--- config.mk ---
export PLATFORM = asap7
export DESIGN_NAME = sfx_player
export DESIGN_NICKNAME = d
export VERILOG_FILES = /design/src/rtl/sfx_player.sv
export SDC_FILE = /design/constraint.sdc
export NUM_CORES = 1
export LEC_CHECK = 0
export BUFFER_PORTS_ARGS = -buffer_cell BUFx2_ASAP7_75t_R
export CORE_MARGIN = 1.5
export CORE_UTILIZATION = 50
export CORNER = TC
export DETAILED_ROUTE_END_ITERATION = 16
export PLACE_DENSITY = 0.65
export SKIP_CTS_REPAIR_TIMING = 1
export SYNTH_ARGS = -nofsm -noshare
export SYNTH_HDL_FRONTEND = slang
export SYNTH_SLANG_ARGS = --single-unit
--- constraint.sdc ---
# times in ps, capacitances in fF
create_clock -name clk -period 1132 [get_ports clk]
set_clock_uncertainty 15 [all_clocks]
set_input_delay 113.2 -clock clk [delete_from_list [all_inputs] [get_ports clk]]
set_output_delay 113.2 -clock clk [all_outputs]
set_load 0.5 [all_outputs]
--- src/rtl/sfx_player.sv ---
// Sound-effect sequencer: plays a fixed note sequence per game event as a square wave.
// Optional mute control is compiled in with `define SFX_MUTE_EN.
module sfx_player #(
    parameter int TICK_DIV = 25000,
    parameter int HALF_W   = 15
) (
    input  logic       clk,
    input  logic       rst,
    input  logic       i_eat,
    input  logic       i_failure,
    input  logic       i_success,
`ifdef SFX_MUTE_EN
    input  logic       i_mute_toggle,
    output logic       o_muted,
`endif
    output logic       o_audio,
    output logic       o_busy,
    output logic [1:0] o_effect
);

    localparam int PRE_W = (TICK_DIV > 1) ? $clog2(TICK_DIV) : 1;
    localparam logic [PRE_W-1:0] PRE_LAST = PRE_W'(TICK_DIV - 1);

    localparam logic [1:0] S_IDLE = 2'd0;
    localparam logic [1:0] S_PLAY = 2'd1;
    localparam logic [1:0] S_GAP  = 2'd2;

    logic [1:0]        r_state;
    logic              r_armed;
    logic [2:0]        r_in_q;
    logic [2:0]        r_in_qq;
    logic [PRE_W-1:0]  r_pre;
    logic [6:0]        r_dur;
    logic [HALF_W-1:0] r_half;
    logic [1:0]        r_note;
    logic              r_audio;
    logic              r_busy;
    logic [1:0]        r_effect;

    logic [2:0]        w_in;
    logic [2:0]        w_rise;
    logic [1:0]        w_new_eff;
    logic              w_fire;
    logic              w_tick;
    logic [HALF_W+7:0] w_note;
    logic [HALF_W-1:0] w_half;
    logic [6:0]        w_dur;
    logic              w_last;
    logic              w_mute;

    // Packed entry {last, duration ticks, half-period cycles}.
    function automatic logic [HALF_W+7:0] note_entry(input logic [1:0] eff, input logic [1:0] idx);
        logic [HALF_W-1:0] h;
        logic [6:0]        d;
        logic              l;
        h = '0;
        d = 7'd1;
        l = 1'b1;
        case (eff)
            2'd1: begin
                d = 7'd40;
                l = (idx == 2'd1);
                h = (idx == 2'd0) ? HALF_W'(12000) : HALF_W'(9000);
            end
            2'd2: begin
                d = 7'd80;
                l = (idx == 2'd3);
                case (idx)
                    2'd0:    h = HALF_W'(12000);
                    2'd1:    h = HALF_W'(10000);
                    2'd2:    h = HALF_W'(8000);
                    default: h = HALF_W'(6000);
                endcase
            end
            2'd3: begin
                d = 7'd120;
                l = (idx == 2'd2);
                case (idx)
                    2'd0:    h = HALF_W'(16000);
                    2'd1:    h = HALF_W'(20000);
                    default: h = HALF_W'(24000);
                endcase
            end
            default: ;
        endcase
        return {l, d, h};
    endfunction

    assign w_in   = {i_failure, i_success, i_eat};
    assign w_rise = r_in_q & ~r_in_qq;
    assign w_note = note_entry(r_effect, r_note);
    assign w_half = w_note[HALF_W-1:0];
    assign w_dur  = w_note[HALF_W+6:HALF_W];
    assign w_last = w_note[HALF_W+7];
    assign w_tick = (r_pre == PRE_LAST);

    always_comb begin
        w_new_eff = 2'd0;
        if (w_rise[2])      w_new_eff = 2'd3;
        else if (w_rise[1]) w_new_eff = 2'd2;
        else if (w_rise[0]) w_new_eff = 2'd1;
    end

    // Equal priority restarts the current effect; lower priority is dropped.
    assign w_fire = (w_new_eff != 2'd0) && (w_new_eff >= r_effect);

    always_ff @(posedge clk or posedge rst) begin
        if (rst) begin
            r_state  <= S_IDLE;
            r_armed  <= 1'b0;
            r_in_q   <= '0;
            r_in_qq  <= '0;
            r_pre    <= '0;
            r_dur    <= '0;
            r_half   <= '0;
            r_note   <= '0;
            r_audio  <= 1'b0;
            r_busy   <= 1'b0;
            r_effect <= '0;
        end else begin
            // First clock after reset loads both stages so held-high inputs do not fire.
            r_armed <= 1'b1;
            r_in_q  <= w_in;
            r_in_qq <= r_armed ? r_in_q : w_in;
            if (w_fire) begin
                r_state  <= S_PLAY;
                r_effect <= w_new_eff;
                r_busy   <= 1'b1;
                r_note   <= '0;
                r_pre    <= '0;
                r_dur    <= '0;
                r_half   <= '0;
                r_audio  <= 1'b0;
            end else begin
                case (r_state)
                    S_PLAY: begin
                        r_pre <= w_tick ? '0 : r_pre + 1'b1;
                        if (r_half == w_half - 1'b1) begin
                            r_half  <= '0;
                            r_audio <= ~r_audio;
                        end else begin
                            r_half <= r_half + 1'b1;
                        end
                        if (w_tick) begin
                            if (r_dur == w_dur - 7'd1) begin
                                r_state <= S_GAP;
                                r_dur   <= '0;
                                r_half  <= '0;
                                r_audio <= 1'b0;
                            end else begin
                                r_dur <= r_dur + 7'd1;
                            end
                        end
                    end
                    S_GAP: begin
                        r_pre <= w_tick ? '0 : r_pre + 1'b1;
                        if (w_tick) begin
                            if (w_last) begin
                                r_state  <= S_IDLE;
                                r_busy   <= 1'b0;
                                r_effect <= '0;
                                r_note   <= '0;
                            end else begin
                                r_state <= S_PLAY;
                                r_note  <= r_note + 2'd1;
                                r_dur   <= '0;
                                r_half  <= '0;
                                r_audio <= 1'b0;
                            end
                        end
                    end
                    default: begin
                        r_pre <= '0;
                    end
                endcase
            end
        end
    end

`ifdef SFX_MUTE_EN
    logic r_mute_q;
    logic r_mute_qq;
    logic r_muted;

    always_ff @(posedge clk or posedge rst) begin
        if (rst) begin
            r_mute_q  <= 1'b0;
            r_mute_qq <= 1'b0;
            r_muted   <= 1'b0;
        end else begin
            r_mute_q  <= i_mute_toggle;
            r_mute_qq <= r_armed ? r_mute_q : i_mute_toggle;
            if (r_mute_q && !r_mute_qq)
                r_muted <= ~r_muted;
        end
    end

    assign w_mute  = r_muted;
    assign o_muted = r_muted;
`else
    assign w_mute = 1'b0;
`endif

    assign o_audio  = r_audio & ~w_mute;
    assign o_busy   = r_busy;
    assign o_effect = r_effect;

endmodule

**Word-level counts from Yosys, hierarchy flattened**

Index checks and enable logic that the tools add are counted.

- Eq/ne operators: 15
- Order comparisons: 1
- Bitwise gates (word level): 3
- Mux-type cells: 51
- Reduce and logical (&&, ||, !) cells: 13
- Add/subtract/negate cells: 6

Operators by type and width:

| cell | count |
|---|---|
| $mux 15 | 9 |
| $pmux 15 s2 | 2 |
| $pmux 15 s3 | 1 |
| $pmux 14 s3 | 1 |
| $mux 7 | 5 |
| $add 15x1->15 const B | 2 |
| $mux 2 | 14 |
| $pmux 7 s3 | 1 |
| $eq 15x15->1 | 1 |
| $eq 15x15->1 const B | 1 |
| $sub 15x1->15 const B | 1 |
| $pmux 7 s2 | 1 |
| $mux 1 | 12 |
| $mux 12 | 1 |
| $ne 3x3->1 const B | 4 |
| $eq 2x2->1 const B | 5 |
| $reduce_and 4->1 | 2 |
| $reduce_bool 2->1 | 4 |
| $add 7x1->7 const B | 1 |
| $eq 7x7->1 | 1 |
| $sub 7x1->7 const B | 1 |
| $eq 2x1->1 const B | 3 |
| $reduce_and 3->1 | 2 |
| $pmux 2 s2 | 1 |
| 13 further kinds | 13 |

- Output and inout port bits: 4
- Logic and storage cells: 100
- Bits in registers: 52
- Input bits: 5

**Longest topological paths before layout**

Gate-level depths: netlist (run 1).

- Depth after elaboration: 10
- Gate-level depth with buffers: 10
- Mapped depth without buffers: 7

**Worst setup path after synthesis (run 1)**

Ideal clock, no wire load.

- Kind: register -> register
- From: register r_pre[1]
- To: register r_pre[14]
- Setup slack: 756.4 ps
- Cell stages (with the launch flop): 8
- Arrival time: 339.9 ps
- Period minus slack after synthesis: 375.6 ps
- Setup time: 20.7 ps
- Required time: 1096.3 ps
- Buffers on the path: 0
- Path through: DFFASRHQNx1 > OR5x1 > OR4x1 > OR3x1 > OR3x1 > OR2x2 > OAI21x1 > AND3x2

- Word-level cells in the longest chain between the ends: 4
- Elaborated cells on any way between the ends: 5
- Those cells by class: add/sub (1); eq/ne (1); mux (3)

RTL lines:

| what | RTL line | RTL |
|---|---|---|
| from (decl) | 32 | `logic [PRE_W-1:0] r_pre;` |
| from (signal assigned) | 137 | `r_pre <= w_tick ? '0 : r_pre + 1'b1;` |
| from (signal assigned) | 156 | `r_pre <= w_tick ? '0 : r_pre + 1'b1;` |
| $add 15x1->15 or $eq 15x15->1 (tied branches) | 137, 156, 95 |  |
| $mux 15 (*) | 137, 156 |  |
| $mux 15 (*) | -- |  |
| $mux 15 (*) | 125 | `if (w_fire) begin` |

Every way passes the cells marked *; elsewhere a longest branch is shown, timed or not.
A chain may end at the register's enable or synchronous reset.

**Final worst setup path (run 1)**

- From: register r_effect[0], in the netlist o_effect[0]
- To: register r_half[8]

- Word-level cells in the longest chain between the ends: 9
- Elaborated cells on any way between the ends: 21
- Those cells by class: add/sub (2); order compare (1); eq/ne (7); mux (8); reduce/logical (3)

RTL lines:

| what | RTL line | RTL |
|---|---|---|
| from (decl) | 38 | `logic [1:0] r_effect;` |
| from (signal assigned) | 127 | `r_effect <= w_new_eff;` |
| $eq 2x2->1 or $eq 2x1->1 (tied branches) | 59 | `case (eff)` |
| $pmux 15 s3 | 59 |  |
| $sub 15x1->15 | 138 | `if (r_half == w_half - 1'b1) begin` |
| $eq 15x15->1 | 138 |  |
| $mux 15 | 138 |  |
| $mux 15 | 145 | `if (r_dur == w_dur - 7'd1) begin` |
| $mux 15 | 144 | `if (w_tick) begin` |
| $pmux 15 s2 | 135 | `case (r_state)` |
| $mux 15 | 125 |  |
| to (signal assigned) | 142 | `r_half <= r_half + 1'b1;` |
| to (decl) | 34 | `logic [HALF_W-1:0] r_half;` |

Parallel ways exist; a longest one is shown, timed or not.

==> results of run 1 <==
-- routing by layer --
| metal | vias to the layer above | track usage | routed length (um) |
|---|---|---|---|
| M4 | 11 | 0.0139 | 48 |
| M2 | 1798 | 0.138 | 310 |
| M6 | 0 | 0 | 0 |
| M1 | 1228 | - | - |
| M3 | 123 | 0.133 | 432 |
| M5 | 0 | 0.00950 | 8 |
| M7 | - | 0 | 0 |
-- worst max-delay path, cell delays in order, from the launching register on --
cell and delay, ps:
DFFASRHQNx1 149, NOR3x1 45, AO221x1 47, AO21x1 34, AOI21x1 58, OR2x2 47, OR4x1 51, AND4x1 44
-- flip-flops by register name, summed over array words and instances (netlist names) --
| register | flops |
|---|---|
| r_armed | 1 |
| r_state | 2 |
| o_effect | 2 |
| r_audio | 1 |
| r_in_qq | 3 |
| r_pre | 15 |
| r_note | 2 |
| r_half | 15 |
| r_in_q | 3 |
| r_dur | 7 |
| o_busy | 1 |
-- power by group through the flow --
stage / Sequential, mW / Combinational [mW] / Clock (mW)
finish: 0.0645 / 0.0674 / 0.0285
global route: 0.0656 / 0.0713 / 0.0307
CTS: 0.0645 / 0.0674 / 0.0289
detailed placement: 0.0661 / 0.0672 / 0
global placement: 0.0658 / 0.0670 / 0
floorplan: 0.0570 / 0.0718 / 0
-- how the worst max path moves through the flow --
stage | from | end | slack [ps] | cells after the start
final | o_effect[0] | r_half[8] | 618 | 7
after global routing | o_effect[0] | r_half[8] | 595 | 7
after CTS | o_effect[0] | r_half[8] | 619 | 7
after detailed placement | o_effect[0] | r_half[8] | 628 | 7
after global placement | o_effect[0] | r_half[10] | 637 | 7
after floorplan | r_pre[1] | r_pre[14] | 756 | 7
-- synthesized netlist by cell type --
cell type,instances,share of area
AOI211x1,1,0.0037
INVx2,2,0.0025
AND3x1,33,0.061
AND4x1,11,0.024
INVx1,27,0.025
NOR3x1,3,0.010
AO221x1,3,0.0092
AOI21x1,5,0.012
BUFx6f,1,0.0031
DFFASRHQNx1,52,0.42
BUFx2,15,0.023
AND2x2,20,0.037
OA21x2,8,0.017
OAI21x1,9,0.022
AO21x1,24,0.044
AOI22x1,1,0.0031
AO32x1,3,0.0074
NOR2x1,13,0.024
TIEHIx1,1,0.00092
AND3x2,1,0.0022
AOI221x1,2,0.0086
BUFx3,1,0.0018
OR4x1,6,0.013
OR2x2,11,0.020
OA22x2,1,0.0031
NAND2x1,23,0.043
NAND3x1,3,0.010
AO22x1,2,0.0055
XNOR2x1,1,0.0037
BUFx4f,1,0.0025
AO31x2,3,0.015
XOR2x2,5,0.017
OR3x1,22,0.041
OR5x1,4,0.0099
AND5x1,3,0.0074
OA211x2,8,0.020
XNOR2x2,9,0.031
-- layout make-up --
cell class	count	area, sq um
fillers	478	39.6
clock buffers	6	0.569
repair buffers	8	0.583
clock inverters	2	0.423
inverters	29	1.31
tie cells	53	2.32
flip-flops and latches	52	19.7
multi-input cells	238	24.8
well taps	70	2.04
-- cell families after synthesis --
kind of cell,synth area share
XOR/XNOR,0.0512
AO/OA/AOI/OAI,0.171
other,0.000924
buffers and inverters,0.0579
AND/OR/NAND/NOR,0.302
flip-flops,0.417
==> impl_metrics.py, run 1 <==
metrics = {
    "status": {
        "status": "finished, final reports clean",
    },
    "cells_and_area": {
        "layout.cells.most_common_list": "TIEHIx1 (53), DFFASRHQNx1 (52), AND3x1 (33)",
        "utilization": 0.567,
        "final_common_cell": "TIEHIx1",
        "insertedDiodeCount": 0,
        "stdcell_count": 458,
        "design_area_sq_um": 51.8,
        "nNetsFinal": 392,
        "syn_to_final_growth_pct": 9.43,
        "layout-drive-gt1-share": 0.219,
    },
    "power": {
        "p_int_mw": 0.0917,
        "sw_frac_of_total": 0.428,
        "p_leak_nw": 34.9,
        "p_clk_frac": 0.178,
        "power_switching_mw": 0.0687,
        "ir_drop_mv": 1.10,
        "total_power_mw": 0.160,
        "p_comb_frac": 0.420,
        "p_seq_frac": 0.402,
        "p_per_area_nw_per_um2": 3100,
    },
    "worst_setup_path": {
        "ff2ff_setup_slack_ps": 618,
        "crit_type": "reg2reg",
        "end_kind": "register",
        "required_ps": 1159,
        "r2r_start": "o_effect[0]",
        "cp_max_fo": 23,
        "r2r_cells": 7,
        "worstPathArrival_ps": 541,
        "reg2reg_to": "r_half[8]",
        "startpoint_type": "register",
    },
    "die": {
        "ios": 9,
        "chipHeight_um": 12.7,
        "die_area_sq_um": 162,
        "std_cell_rows": 35,
        "core-area_sq_um": 91.3,
        "die_width_um": 12.7,
        "start_util": 0.518,
    },
    "placed_design": {
        "portBuffers": 8,
        "post-place-ws_ps": 628,
        "routabilityCongestion": 0.529,
        "place_area_sq_um": 50.8,
        "dpl.hpwl_um": 575,
        "dp.cells": 450,
    },
    "routing": {
        "drt_iter0_drc": 78,
        "wire_per_inst_um": 1.74,
        "drc": 0,
        "antenna_left": 0,
        "via_per_inst": 6.90,
        "via_count": 3160,
        "routed_wl_um": 799,
        "first_pass_iters": 2,
    },
    "sta": {
        "fmax_mhz": 1940,
        "slew_headroom": 0.300,
        "setup_viol": 0,
        "rsz0062_at_grt": "no",
        "fin_crit_ps": 514,
        "tns_ps": 0,
        "slew_viol_final": 0,
        "tightest_slew_ps": 224,
        "worst_hold_slack_ps": 29.1,
        "final-hold-violation-count": 0,
        "period_share": 0.454,
        "fin_ws_ps": 618,
    },
    "grt": {
        "grt_usage": 0.0610,
        "gr-total-overflow": 0,
        "grt_pass1_wl_um": 1350,
        "grt_pass1_vias": 2907,
        "grt_max_degree": 53,
    },
    "hold_path": {
        "hold_path.class": "in2reg",
        "hold_start": "i_success",
        "whs_endpoint": "r_in_q[1]",
        "min_path_cells": 1,
    },
    "clock_network": {
        "cts.clk_slew.worst_paths_ps": 52,
        "cts_root_buf": "BUFx2",
        "htree_num_levels": 2,
        "cts_buffers": 5,
        "cts_buffer_depth": 2,
        "clk_latency_ps": 61,
        "tritoncts": "built",
        "clock-sinks": 52,
    },
    "synthesis": {
        "synth_seq_cells": 52,
        "yosysWarningCount": 1,
        "synth_area_per_cell_sq_um": 0.140,
        "synth_cell_types": 37,
        "syn-cell-area_sq_um": 47.3,
        "ys_seq_area_frac": 0.417,
        "netlist_instances": 338,
    },
    "flow_run": {
        "maxCapViolations": 0,
    },
}
No activity file was read; power rests on OpenSTA's default activity.
==> inputs of run 2 (changes only) <==
- clock period: 1132 -> 537 ps (I/O delays scaled with it)
==> impl_metrics.py, run 2 (synthesis results as in run 1) <==
metrics = {
    "routing": {
        "m3_length_um": 440,
        "antenna_left": 0,
        "routed_wl_um": 806,
        "via_count": 3192,
        "drt_iter0_drc": 81,
        "first_pass_iters": 3,
        "via_per_inst": 6.79,
        "routed-wl-m4_um": 50,
        "m2Wirelength_um": 306,
        "wire_per_inst_um": 1.71,
        "drc": 0,
    },
    "power": {
        "p_seq_frac": 0.371,
        "total_power_mw": 0.345,
        "p_comb_frac": 0.448,
        "ir_drop_mv": 2.06,
        "p_leak_nw": 36.0,
        "p_int_mw": 0.201,
        "power_switching_mw": 0.143,
        "p_per_area_nw_per_um2": 6560,
        "p_clk_frac": 0.181,
        "sw_frac_of_total": 0.416,
    },
    "clock_network": {
        "htree_num_levels": 2,
        "cts_buffers": 5,
        "clock-sinks": 52,
        "cts_buffer_depth": 2,
        "clk_latency_ps": 60,
        "cts.clk_slew.worst_paths_ps": 50,
        "tritoncts": "built",
        "cts_root_buf": "BUFx2",
    },
    "die": {
        "chipHeight_um": 12.7,
        "start_util": 0.518,
        "die_area_sq_um": 162,
        "ios": 9,
        "core-area_sq_um": 91.3,
        "die_width_um": 12.7,
        "std_cell_rows": 35,
    },
    "sta": {
        "period_share": 0.811,
        "slew_headroom": 0.301,
        "slew_viol_final": 0,
        "tns_ps": 0,
        "fin_crit_ps": 435,
        "setup_viol": 0,
        "final-hold-violation-count": 0,
        "fmax_mhz": 2300,
        "tightest_slew_ps": 224,
        "rsz0062_at_grt": "no",
    },
    "cells_and_area": {
        "layout.cells.most_common_list": "TIEHIx1 (53), DFFASRHQNx1 (52), AND3x1 (33)",
        "fillers": 494,
        "final_common_cell": "TIEHIx1",
        "multi_input_area_sq_um": 24.8,
        "top_regs": "r_half x15, r_pre x15, r_dur x7",
        "syn_to_final_growth_pct": 11.1,
        "stdcell_count": 470,
        "nNetsFinal": 404,
        "design_area_sq_um": 52.6,
        "insertedDiodeCount": 0,
        "seq_area_sq_um": 19.7,
        "layout-drive-gt1-share": 0.243,
    },
    "grt": {
        "grt_pass1_vias": 2982,
        "grt_max_degree": 53,
        "gr-total-overflow": 0,
        "grt_pass1_wl_um": 1340,
        "grt_usage": 0.0611,
    },
    "worst_setup_path": {
        "end_kind": "register",
        "cp_max_fo": 13,
        "cp_cell_sequence": "BUFx3 -> INVx2 -> AND2x2 -> OA211x2 -> OR4x1 -> NAND2x1 -> OR4x1 -> AND4x1",
        "crit_type": "reg2reg",
        "r2r_cells": 8,
        "worstPathArrival_ps": 461,
        "slowest_delay_ps": 109,
        "required_ps": 562,
        "startpoint_type": "register",
        "slowest_stage": "DFFASRHQNx1",
        "path_common_cell": "OR4x1",
    },
    "placed_design": {
        "dp.cells": 453,
        "routabilityCongestion": 0.517,
        "portBuffers": 8,
        "place_area_sq_um": 51.0,
        "dpl.hpwl_um": 594,
    },
    "hold_path": {
        "hold_path.class": "in2reg",
        "min_path_cells": 4,
    },
    "flow_run": {
        "maxCapViolations": 0,
    },
    "status": {
        "status": "finished, final reports clean",
    },
}
==> run 2: cell count changes in the layout (fill, tap and decap cells not counted), sizes merged <==
cell	delta
CKINVDC	-1
BUF	+13
==> run 2: per-stage QoR <==
| stage | hold WS [ps] | util | setup slack [ps] |
|---|---|---|---|
| 4_1_cts | -30.5 | 0.568 | 105 |
| 6_report | 21.4 | 0.575 | 102 |
| 2_1_floorplan | 28.3 | - | 161 |
| 3_5_place_dp | 45.1 | 0.559 | 111 |
| 3_3_place_gp | 45.0 | 0.559 | 117 |
| 5_1_grt | 17.3 | 0.575 | 89.4 |
==> run 2: critical path: cells and delay by family, from the launching register on <==
kind	cells	cell delay, ps
buf+inv	2	74
compound gates	1	32
simple gates	5	185
flops	1	109
==> run 2: path summary, 6_finish.rpt <==
| path | startpoint | end | slack, ps |
|---|---|---|---|
| max in group asynchronous | rst | r_dur[4] | 437 |
| min reg2reg | r_state[0] | r_state[1] | 53 |
| max | o_effect[0] | r_half[10] | 102 |
| max reg2reg | o_effect[0] | r_half[10] | 102 |
| min | i_success | r_in_q[1] | 21 |
| min in group asynchronous | rst | r_pre[2] | 24 |
==> run 2: cell type report <==
type                       count  share of cell area
inverter                      29              0.0250
multi-input combinational    238               0.472
clock buffer                   7              0.0141
sequential                    52               0.375
tie                           53              0.0441
timing repair buffer          20              0.0286
tap                           70              0.0388
clock inverter                 1             0.00222
==> run 2: layer usage <==
layer / global-route usage / vias up / part of all wire
M1: - / 1251 / -
M2: 0.133 / 1814 / 0.38
M3: 0.138 / 117 / 0.55
M4: 0.0131 / 10 / 0.062
M5: 0.0102 / 0 / 0.0099
M6: 0 / 0 / 0
M7: 0 / - / 0
==> run 2: power by group through the flow <==
| stage | Sequential (mW) | Combinational [mW] | Clock (mW) |
|---|---|---|---|
| after floorplan | 0.120 | 0.151 | 0 |
| after global placement | 0.131 | 0.152 | 0 |
| after detailed placement | 0.131 | 0.153 | 0 |
| after CTS | 0.128 | 0.153 | 0.0636 |
| after global routing | 0.129 | 0.163 | 0.0675 |
| final | 0.128 | 0.154 | 0.0623 |
==> inputs of run 3 (changes only) <==
- clock period: 537 -> 410 ps (I/O delays scaled with it)
==> impl_metrics.py, run 3 (synthesis results as in run 1) <==
metrics = {
    "status": {
        "status": "finished, final reports clean",
    },
    "sta": {
        "tns_ps": 0,
        "slew_viol_final": 0,
        "rsz0062_at_grt": "no",
        "final-hold-violation-count": 0,
        "tightest_slew_ps": 224,
        "period_share": 0.953,
        "setup_viol": 0,
        "fmax_mhz": 2560,
        "slew_headroom": 0.300,
        "worst_hold_slack_ps": 8.13,
        "fin_crit_ps": 391,
        "fin_ws_ps": 19.2,
    },
    "power": {
        "p_comb_frac": 0.487,
        "power_switching_mw": 0.195,
        "p_clk_frac": 0.158,
        "total_power_mw": 0.450,
        "p_int_mw": 0.255,
        "p_per_area_nw_per_um2": 8450,
        "ir_drop_mv": 2.46,
        "p_seq_frac": 0.355,
        "sw_frac_of_total": 0.433,
        "p_leak_nw": 37.6,
    },
    "cells_and_area": {
        "insertedDiodeCount": 0,
        "syn_to_final_growth_pct": 12.6,
        "fillers": 474,
        "nNetsFinal": 412,
        "multi_input_area_sq_um": 24.8,
        "layout-drive-gt1-share": 0.260,
        "seq_area_sq_um": 19.7,
        "top_regs": "r_half x15, r_pre x15, r_dur x7",
        "final_common_cell": "TIEHIx1",
        "layout.cells.most_common_list": "TIEHIx1 (53), DFFASRHQNx1 (52), AND3x1 (33)",
    },
    "grt": {
        "gr-total-overflow": 0,
        "grt_pass1_vias": 3035,
        "grt_pass1_wl_um": 1360,
        "grt_max_degree": 53,
        "grt_usage": 0.0623,
    },
    "routing": {
        "routed_wl_um": 811,
        "via_per_inst": 6.82,
        "first_pass_iters": 4,
        "via_count": 3260,
        "antenna_left": 0,
        "drt_iter0_drc": 143,
        "drc": 0,
        "wire_per_inst_um": 1.70,
    },
    "worst_setup_path": {
        "cp.buffers_inverters": 3,
        "end_kind": "register",
        "reg2reg_to": "r_half[9]",
        "ff2ff_setup_slack_ps": 19,
        "slowest_stage": "DFFASRHQNx1",
        "worstPathArrival_ps": 421,
        "r2r_start": "o_effect[1]",
        "startpoint_type": "register",
        "slowest_delay_ps": 76,
        "required_ps": 440,
        "cp_cell_sequence": "BUFx6f -> INVx2 -> AO221x1 -> AO21x1 -> AOI21x1 -> BUFx3 -> OR3x1 -> XOR2x2 -> AND3x1",
        "cp_max_fo": 19,
        "r2r_cells": 9,
        "crit_type": "reg2reg",
        "critical-path-top-delay-family": "compound AO/OA/AOI/OAI gates",
    },
    "placed_design": {
        "post-place-ws_ps": 15.8,
        "routabilityCongestion": 0.519,
        "dpl.hpwl_um": 587,
        "portBuffers": 8,
    },
    "die": {
        "start_util": 0.518,
        "core-area_sq_um": 91.3,
        "die_width_um": 12.7,
        "ios": 9,
        "chipHeight_um": 12.7,
        "die_area_sq_um": 162,
        "std_cell_rows": 35,
    },
    "hold_path": {
        "hold_start": "i_eat",
        "min_path_cells": 4,
        "whs_endpoint": "r_in_q[0]",
        "hold_path.class": "in2reg",
    },
    "clock_network": {
        "cts.clk_slew.worst_paths_ps": 53,
        "tritoncts": "built",
        "cts_buffers": 5,
        "htree_num_levels": 2,
        "clock-sinks": 52,
        "clk_latency_ps": 61,
        "cts_buffer_depth": 2,
        "cts_root_buf": "BUFx2",
    },
    "flow_run": {
        "maxCapViolations": 0,
    },
}
[run 3: changes by cell type in the layout (fill, tap and decap cells not counted), sizes merged]
cell,before,now
INV,30,32
BUF,27,33
[run 3: worst max path at each step]
stage	startpoint	end	slack [ps]	cells after the start
2_1_floorplan	r_pre[1]	r_pre[14]	34	7
3_3_place_gp	o_effect[0]	r_half[8]	22	8
5_1_grt	o_effect[0]	r_half[9]	6	9
6_report	o_effect[1]	r_half[9]	19	9
3_5_place_dp	o_effect[0]	r_half[7]	16	8
4_1_cts	o_effect[0]	r_half[10]	8	8
[run 3: power by group through the flow]
stage / Combinational [mW] / Clock, mW / Sequential (mW)
after floorplan: 0.198 / 0 / 0.157
after global placement: 0.216 / 0 / 0.164
after detailed placement: 0.216 / 0 / 0.164
after CTS: 0.217 / 0.0729 / 0.160
after global routing: 0.230 / 0.0780 / 0.162
final: 0.219 / 0.0711 / 0.160
[run 3: per-stage QoR]
step	instances	utilization	instance area, sq um
CTS	469	0.576	52.6
finish	478	0.583	53.3
detailed placement	461	0.568	51.9
floorplan	390	-	49.6
global placement	461	0.568	51.9
global route	478	0.583	53.3
[run 3: final cells by class]
| type | instances | area share |
|---|---|---|
| clock buffer | 5 | 0.00684 |
| clock inverter | 3 | 0.00602 |
| inverter | 29 | 0.0246 |
| multi-input combinational | 238 | 0.466 |
| sequential | 52 | 0.370 |
| tap | 70 | 0.0383 |
| tie | 53 | 0.0435 |
| timing repair buffer | 28 | 0.0446 |
[run 3: tightest hold or removal path, delay by kind of cell]
family | cells | cell delay (ps)
buffers and inverters | 4 | 67
[run 3: metal layers]
layer | part of all wire | wire (um) | vias to the layer above | GRT usage
M3 | 0.54 | 437 | 144 | 0.137
M1 | - | - | 1267 | -
M2 | 0.38 | 308 | 1835 | 0.137
M7 | 0 | 0 | - | 0
M4 | 0.064 | 52 | 14 | 0.0141
M6 | 0 | 0 | 0 | 0
M5 | 0.015 | 12 | 0 | 0.0127
